===== config.mk =====
export PLATFORM = ihp-sg13g2
export DESIGN_NAME = pipe_skid_stage
export DESIGN_NICKNAME = d
export VERILOG_FILES = /design/src/rtl/pipe_skid_stage.sv
export SDC_FILE = /design/constraint.sdc
export NUM_CORES = 1
export LEC_CHECK = 0
export BUFFER_PORTS_ARGS = -buffer_cell sg13g2_buf_2
export CAP_MARGIN = 10
export CORE_ASPECT_RATIO = 0.75
export CORE_MARGIN = 20
export CORE_UTILIZATION = 50
export DETAILED_ROUTE_END_ITERATION = 10
export PLACE_DENSITY = 0.84
export SLEW_MARGIN = 30
export SYNTH_ARGS = -nofsm -noshare
export SYNTH_HDL_FRONTEND = slang
export SYNTH_SLANG_ARGS = --single-unit

===== constraint.sdc =====
create_clock -name clk -period 7.8 [get_ports clk]
set_input_delay 0.78 -clock clk [delete_from_list [all_inputs] [get_ports clk]]
set_output_delay 0.78 -clock clk [all_outputs]
set_load 0.005 [all_outputs]

===== src/rtl/pipe_skid_stage.sv =====
`default_nettype none
// ============================================================================
// Module   : pipe_skid_stage
// Brief    : Valid/ready pipeline stage with optional 2-entry skid buffer,
//            synchronous flush and NOP payload on bubbles.
// Revision : 1.0
// ============================================================================
module pipe_skid_stage #(
    parameter int                DATA_W      = 71,
    parameter int                SKID        = 1,
    parameter logic [DATA_W-1:0] NOP_PAYLOAD = '0
) (
    input  logic              clk,
    input  logic              rst,
    input  logic              flush,
    input  logic              in_valid,
    output logic              in_ready,
    input  logic [DATA_W-1:0] in_data,
    output logic              out_valid,
    input  logic              out_ready,
    output logic [DATA_W-1:0] out_data,
    output logic [1:0]        occupancy
);

    logic              r_main_valid;
    logic [DATA_W-1:0] r_main_data;
    logic              w_in_fire;
    logic              w_out_fire;

    assign w_in_fire  = in_valid & in_ready;
    assign w_out_fire = r_main_valid & out_ready;

    // Bubbles present the NOP payload so downstream never sees stale fields.
    assign out_valid = r_main_valid;
    assign out_data  = r_main_valid ? r_main_data : NOP_PAYLOAD;

    if (SKID != 0) begin : g_skid
        logic              r_skid_valid;
        logic [DATA_W-1:0] r_skid_data;
        logic [1:0]        r_occupancy;
        logic              w_main_valid_nxt;
        logic              w_skid_valid_nxt;
        logic              w_load_main_in;
        logic              w_load_main_skid;
        logic              w_load_skid;

        // Depends on flops only, breaking the out_ready -> in_ready path.
        assign in_ready  = ~r_skid_valid;
        assign occupancy = r_occupancy;

        always_comb begin
            w_main_valid_nxt = r_main_valid;
            w_skid_valid_nxt = r_skid_valid;
            w_load_main_in   = 1'b0;
            w_load_main_skid = 1'b0;
            w_load_skid      = 1'b0;
            if (flush) begin
                w_main_valid_nxt = 1'b0;
                w_skid_valid_nxt = 1'b0;
            end else if (!r_main_valid) begin
                if (w_in_fire) begin
                    w_main_valid_nxt = 1'b1;
                    w_load_main_in   = 1'b1;
                end
            end else if (r_skid_valid) begin
                if (w_out_fire) begin
                    w_load_main_skid = 1'b1;
                    w_skid_valid_nxt = 1'b0;
                end
            end else if (w_out_fire) begin
                if (w_in_fire) begin
                    w_load_main_in = 1'b1;
                end else begin
                    w_main_valid_nxt = 1'b0;
                end
            end else if (w_in_fire) begin
                w_load_skid      = 1'b1;
                w_skid_valid_nxt = 1'b1;
            end
        end

        always_ff @(posedge clk or posedge rst) begin
            if (rst) begin
                r_main_valid <= 1'b0;
                r_skid_valid <= 1'b0;
                r_main_data  <= NOP_PAYLOAD;
                r_skid_data  <= NOP_PAYLOAD;
                r_occupancy  <= 2'd0;
            end else begin
                r_main_valid <= w_main_valid_nxt;
                r_skid_valid <= w_skid_valid_nxt;
                r_occupancy  <= {1'b0, w_main_valid_nxt} + {1'b0, w_skid_valid_nxt};
                if (w_load_main_in) begin
                    r_main_data <= in_data;
                end else if (w_load_main_skid) begin
                    r_main_data <= r_skid_data;
                end
                if (w_load_skid) begin
                    r_skid_data <= in_data;
                end
            end
        end
    end else begin : g_no_skid
        assign in_ready  = ~r_main_valid | out_ready;
        assign occupancy = {1'b0, r_main_valid};

        always_ff @(posedge clk or posedge rst) begin
            if (rst) begin
                r_main_valid <= 1'b0;
                r_main_data  <= NOP_PAYLOAD;
            end else if (flush) begin
                r_main_valid <= 1'b0;
            end else if (w_in_fire) begin
                r_main_valid <= 1'b1;
                r_main_data  <= in_data;
            end else if (w_out_fire) begin
                r_main_valid <= 1'b0;
            end
        end
    end

endmodule
`default_nettype wire


# == Yosys cells after proc, flatten, opt, wreduce, memory -nomap -nowiden ==
# Index checks and enable logic that the tools add are counted.
# totals
wordCells,34
output_inout_bits,75
reg_bits,146
input_bits,76
# op_classes
bitwise_logic,3
n_addsub,1
n_reduce_logical,1
mux,24
# ops
operator,n
71-bit 2-to-1 mux,3
1-bit 2-to-1 mux,21
1-bit by 1-bit adder with 2-bit output,1
1-bit AND,2
2-bit nonzero test,1
1-bit inverter,1

# == Logic depth before layout (Yosys ltp) ==
# Gate-level depths: netlist (run 1).
# logic_depth
word_depth,8
mapped_depth,6
ltp_nobuf,4

# == Worst setup path after synthesis (run 1) ==
# Ideal clock, no wire load.
# synth_timing
path_kind,in2reg
from,input port out_ready
to,register r_main_data[0]
t_arrival_ns,1.396
required_ns,7.678
setup_slack_ns,6.282
stages,6
setup_ns,0.122
path_buffers,2
cell_sequence,nand2_2 nor3_2 buf_8 buf_16 mux2_1 mux2_1
# synth_via
elab_chain_cells,6
word_cells_on_any_way,11
classes_between,mux (9); bitwise (1); reduce/logical (1)
# synth_rtl
item,line_no,source
from (decl),20,"input logic out_ready,"
1-bit AND (*),31,assign w_out_fire = r_main_valid & out_ready;
"1-bit 2-to-1 mux, on equally long branches","70, 66",
1-bit 2-to-1 mux,65,end else if (r_skid_valid) begin
1-bit 2-to-1 mux,60,end else if (!r_main_valid) begin
1-bit 2-to-1 mux,57,if (flush) begin
71-bit 2-to-1 mux or 2-bit nonzero test (tied branches),n/a,
to (signal assigned),94,r_main_data <= in_data;
to (signal assigned),96,r_main_data <= r_skid_data;
to (decl),26,logic [DATA_W-1:0] r_main_data;
# Every way passes the cells marked *; elsewhere a longest branch is shown, timed or not.
# A chain may end at the register's enable or synchronous reset.

# == Final worst setup path (run 1) ==
# layout_timing
from,register r_main_valid (netlist: out_valid)
to,output port out_data[46]
# layout_via
elab_chain_cells,1
# layout_rtl
item,line_no,source
from (decl),25,logic r_main_valid;
from (signal assigned),90,r_main_valid <= w_main_valid_nxt;
71-bit 2-to-1 mux,35,assign out_data = r_main_valid ? r_main_data : NOP_PAYLOAD;
to (decl),21,"output logic [DATA_W-1:0] out_data,"
# No other way between the ends.

==> results of run 1 <==
## metal layers
layer / global-route usage, % / routed length [um]
Metal2: 20.6 / 13100
Metal3: 12.4 / 10300
Metal5: 0 / 5
Metal4: 0.0226 / 222
## sequential cells by signal, summed over array words and instances, names as in the netlist
signal and cells:
g_skid.r_skid_data 71, r_main_data 71, occupancy 2, g_skid.r_skid_valid 1, out_valid 1
## final timing paths
kind                                   startpoint                     end  slack [ns]  depth (start not counted)
setup / recovery                        out_valid            out_data[46]        5.41                          6
hold / removal             g_skid.r_skid_data[43]  g_skid.r_skid_data[43]        0.32                          1
setup reg to reg                        out_valid         r_main_data[56]        5.90                          8
hold reg to reg            g_skid.r_skid_data[43]  g_skid.r_skid_data[43]        0.32                          1
max in group asynchronous                     rst  g_skid.r_skid_data[40]        5.91                          7
min in group asynchronous                     rst  g_skid.r_skid_data[31]        0.71                          2
## cell type report
| type | instances | area (um2) | area share [%] |
|---|---|---|---|
| sequential | 146 | 7150 | 46.9 |
| multi-input combinational | 296 | 4660 | 30.6 |
| timing repair buffer | 213 | 1820 | 11.9 |
| clock buffer | 49 | 1500 | 9.87 |
| clock inverter | 14 | 76.2 | 0.500 |
| inverter | 3 | 30.8 | 0.202 |
## where the power goes
| part | switching (mW) | internal, mW |
|---|---|---|
| registers | 0.0635 | 1.24 |
| logic | 0.0853 | 0.166 |
| clock network | 0.262 | 0.612 |
| total | 0.411 | 2.02 |
## placed cells by master (no fill, tap or decap)
master	instances
buf_2	150
xor2_1	1
nand2_2	2
a21o_1	1
dfrbpq_1	146
buf_1	63
a21oi_1	1
buf_16	16
nor4_2	1
nand2_1	1
mux2_1	213
inv_2	1
inv_1	15
and2_1	72
nor2_1	1
nor3_2	2
a221oi_1	1
inv_8	1
buf_8	33
## worst max-delay path: cells and delay by family (launching register included)
| kind | cells | cell delay, ns |
|---|---|---|
| simple gates | 1 | 0.12 |
| flops | 1 | 0.25 |
| buf+inv | 5 | 0.89 |
## cell families (layout without fill, tap and decap cells)
logic type / count (synthesis) / in the layout / share of synthesized area, %
AO/OA/AOI/OAI: 3 / 3 / 0.285
XOR/XNOR: 1 / 1 / 0.114
buffers and inverters: 35 / 279 / 7.11
flip-flops: 146 / 146 / 56.3
multiplexers: 213 / 213 / 30.4
AND/OR/NAND/NOR: 79 / 79 / 5.85
==> impl_metrics.ini, run 1 <==
[detailed_routing]
drt-pass1-iter-count = 4
drt_iter0_markers = 174
drcViolationCount = 0
wl_per_cell_um = 32.8
antenna_left = 0
num_vias = 4296
drt_wl_total_mm = 23.6
vias_per_cell = 5.96

[placed_design]
dp_hpwl_mm = 18.2
placed_area_um2 = 13700
dp_slack_ns = 5.27
port_buffers = 150
dp.cells = 658
gp_congestion = 0.594

[sta]
hold_violations = 0
drv_fanout = 1
finalSetupTns_ns = 0
whs_ns = 0.316
fmax_mhz = 419
setup_ws_ns = 5.41
relSlewSlack_pct = 87.1
worst_slew_pin_slew_ns = 0.325
maxSlewViolCount = 0
setup_viol = 0
rsz0062_at_grt = no
clock_skew_ns = 0.00458
post-route-min-period_ns = 2.39
fin_crit_sh_pct = 30.6

[floorplan]
die-height_um = 178
start_util_pct = 52.3
coreArea_um2 = 24300
rows = 35
dieArea_um2 = 39900
io_pins = 151
taps = 0
die_w_um = 224

[flow_run]
maxCapViolCount = 0

[global_routing]
grt_pass1_wl_mm = 36.7
grt_overflow = 0
grt_pass1_vias = 4949
antenna_found_initial = 0
grt_use_total_pct = 8.01
grt_max_degree = 17

[clocking]
clock_sinks = 146
tritoncts = done
clkTransAtPathRegs_ns = 0.03
cts_resized = 0
cts_setup_buffers = 0
cts_root_buf = buf_8
clock_latency_ns = 0.36
cts_buffers = 49
cts_buffer_depth = 3
holdBufCountCts = 0
htreeDepth = 5

[yosys]
synthTopCellsByArea = dfrbpq_1, mux2_1, and2_1
netlist_top_cells_count = mux2_1, dfrbpq_1, and2_1
synth.most_common_cell = mux2_1
ys_seq_area_share_pct = 56.3
synth_top_area_share_pct = 56.3
yosys_warnings = 1
yosysTopAreaCell = dfrbpq_1
synth_cell_type_count = 19
syn_area_per_cell_um2 = 26.7
synth_area_um2 = 12700
syn_inst = 477
ys.flop_type = dfrbpq_1
syn-num-nets = 553
synth-seq-cells = 146

[min_path]
min_path_type = flip-flop to flip-flop

[run_status]
violations = fanout limit
status = finished with violations

[cells_and_area]
fin_area_um2 = 15200
drive_above_1_share_pct = 28.6
fillers = 1114
fin_util_pct = 62.7
area_delta_synth_final_pct = 19.9
num_antenna_cells = 0
final_cells = 721
nNetsFinal = 785

[worst_setup_path]
cp_max_fo = 8
cp.arrival_ns = 1.61
cpMaxStageDelayCell = dfrbpq_1
crit_required_ns = 7.02
crit_path_cell_trace = buf_1 > buf_1 > buf_1 > buf_1 > and2_1 > buf_2
crit_path_start_kind = flip-flop
end_kind = output port
cpPeakStageDelay_ns = 0.25
cpMostUsedCell = buf_1
path_class = flip-flop to output port

[power_and_ir_drop]
powerDensity_nw_per_um2 = 160
vdd_drop_max_uv = 1140
total_power_mw = 2.43
p_leak_nw = 703
Note: power is estimated with default switching activity, not from simulation.
==> inputs of run 2 (changes only) <==
- clock period: 7.8 -> 2.4 ns (I/O delays scaled with it)
==> impl_metrics.ini, run 2 (synthesis results as in run 1) <==
[floorplan]
dieArea_um2 = 39900
io_pins = 151
start_util_pct = 52.3
taps = 0
die_w_um = 224
rows = 35
die-height_um = 178
coreArea_um2 = 24300

[sta]
setup_viol = 0
worst_slew_pin_slew_ns = 0.368
fin_crit_sh_pct = 79.0
finalSetupTns_ns = 0
post-route-min-period_ns = 1.90
fmax_mhz = 528
maxSlewViolCount = 0
rsz0062_at_grt = no
clock_skew_ns = 0.00680
hold_violations = 0
drv_fanout = 1
relSlewSlack_pct = 85.3

[cells_and_area]
num_antenna_cells = 0
nNetsFinal = 797
area_delta_synth_final_pct = 20.9
layout_common_cells = mux2_1, buf_2, dfrbpq_1
final_common_cell = mux2_1
drive_above_1_share_pct = 29.2

[clocking]
cts_setup_buffers = 0
cts_resized = 0
clock_sinks = 146
cts_root_buf = buf_8
cts_buffer_depth = 3
cts_buffers = 49
tritoncts = done
htreeDepth = 5
clock_latency_ns = 0.36
clkTransAtPathRegs_ns = 0.03
holdBufCountCts = 0

[worst_setup_path]
cp.arrival_ns = 1.66
cpMaxStageDelayCell = dfrbpq_1
cpMostUsedCell = buf_1
crit_family = buffers and inverters
r2r_cells = 7
cp_max_fo = 8
crit_path_cell_trace = buf_1 > buf_1 > buf_1 > buf_1 > buf_1 > and2_1 > buf_2
r2r_slack_ns = 0.80
cpPeakStageDelay_ns = 0.20
crit_required_ns = 2.16
end_kind = output port
path_class = flip-flop to output port
rr_startpoint = out_valid
r2r-end = r_main_data[50]
cp.buffers_inverters = 6
crit_path_start_kind = flip-flop

[detailed_routing]
antenna_left = 0
wl_metal2_mm = 13.4
vias_per_cell = 5.96
drcViolationCount = 0
metal4_length_um = 326
num_vias = 4370
drt_iter0_markers = 225
wl_per_cell_um = 33.7
drt_wl_total_mm = 24.7
drt-pass1-iter-count = 4
wl_metal3_mm = 10.9

[placed_design]
port_buffers = 150
dp_hpwl_mm = 18.8
gp_congestion = 0.597

[run_status]
status = finished with violations
violations = fanout limit

[power_and_ir_drop]
vdd_drop_max_uv = 5550
p_leak_nw = 699
total_power_mw = 7.95
powerDensity_nw_per_um2 = 517

[global_routing]
grt_pass1_wl_mm = 37.1
grt_overflow = 0
grt_pass1_vias = 4907
antenna_found_initial = 0
grt_use_total_pct = 8.20
grt_max_degree = 17

[min_path]
hp-start = in_data[64]
hold_path_end = r_main_data[64]
hold_depth = 2
min_path_type = input pin to flip-flop

[flow_run]
maxCapViolCount = 0
==> run 2: where the power goes <==
group | switching, mW | internal [mW] | total [mW]
clock network | 0.876 | 1.99 | 2.87
logic | 0.281 | 0.542 | 0.823
registers | 0.214 | 4.04 | 4.26
total | 1.37 | 6.58 | 7.95
==> run 2: final cells by class <==
type	count	area [um2]
Clock buffer	49	1500
Clock inverter	14	76.2
Fill cell	1100	8940
Inverter	3	32.7
Multi-Input combinational cell	296	4660
Sequential cell	146	7150
Timing Repair Buffer	225	1950
==> run 2: per-stage QoR <==
step | setup slack [ns] | std cells | cell area [um2] | util, % | hold slack [ns]
2_1_floorplan | 0.681 | 477 | 12700 | - | 0.299
3_3_place_gp | 0.861 | 670 | 13800 | 56.7 | 0.308
3_5_place_dp | 0.777 | 670 | 13800 | 56.7 | 0.310
4_1_cts | 0.463 | 733 | 15400 | 63.2 | 0.0555
5_1_grt | 0.367 | 733 | 15400 | 63.2 | 0.0510
6_report | 0.505 | 733 | 15400 | 63.2 | 0.0762
==> run 2: worst max-delay path by stage <==
stage | startpoint | endpoint | slack [ns] | depth (start not counted)
after floorplan | rst | g_skid.r_skid_data[0] | 0.68 | 1
after global placement | out_valid | r_main_data[48] | 0.86 | 7
after detailed placement | out_valid | r_main_data[50] | 0.78 | 7
after CTS | out_valid | out_data[43] | 0.46 | 7
after global routing | out_valid | out_data[48] | 0.37 | 7
final | out_valid | out_data[43] | 0.50 | 7
==> run 2: layer usage <==
layer   global-route usage (%)  vias to the layer above  share of wire (%)
Metal5                       0                        -                  0
Metal4                   0.215                        0                1.3
Metal3                    12.9                       39                 44
Metal2                    20.7                     2042                 54
Metal1                       -                     2289                  -
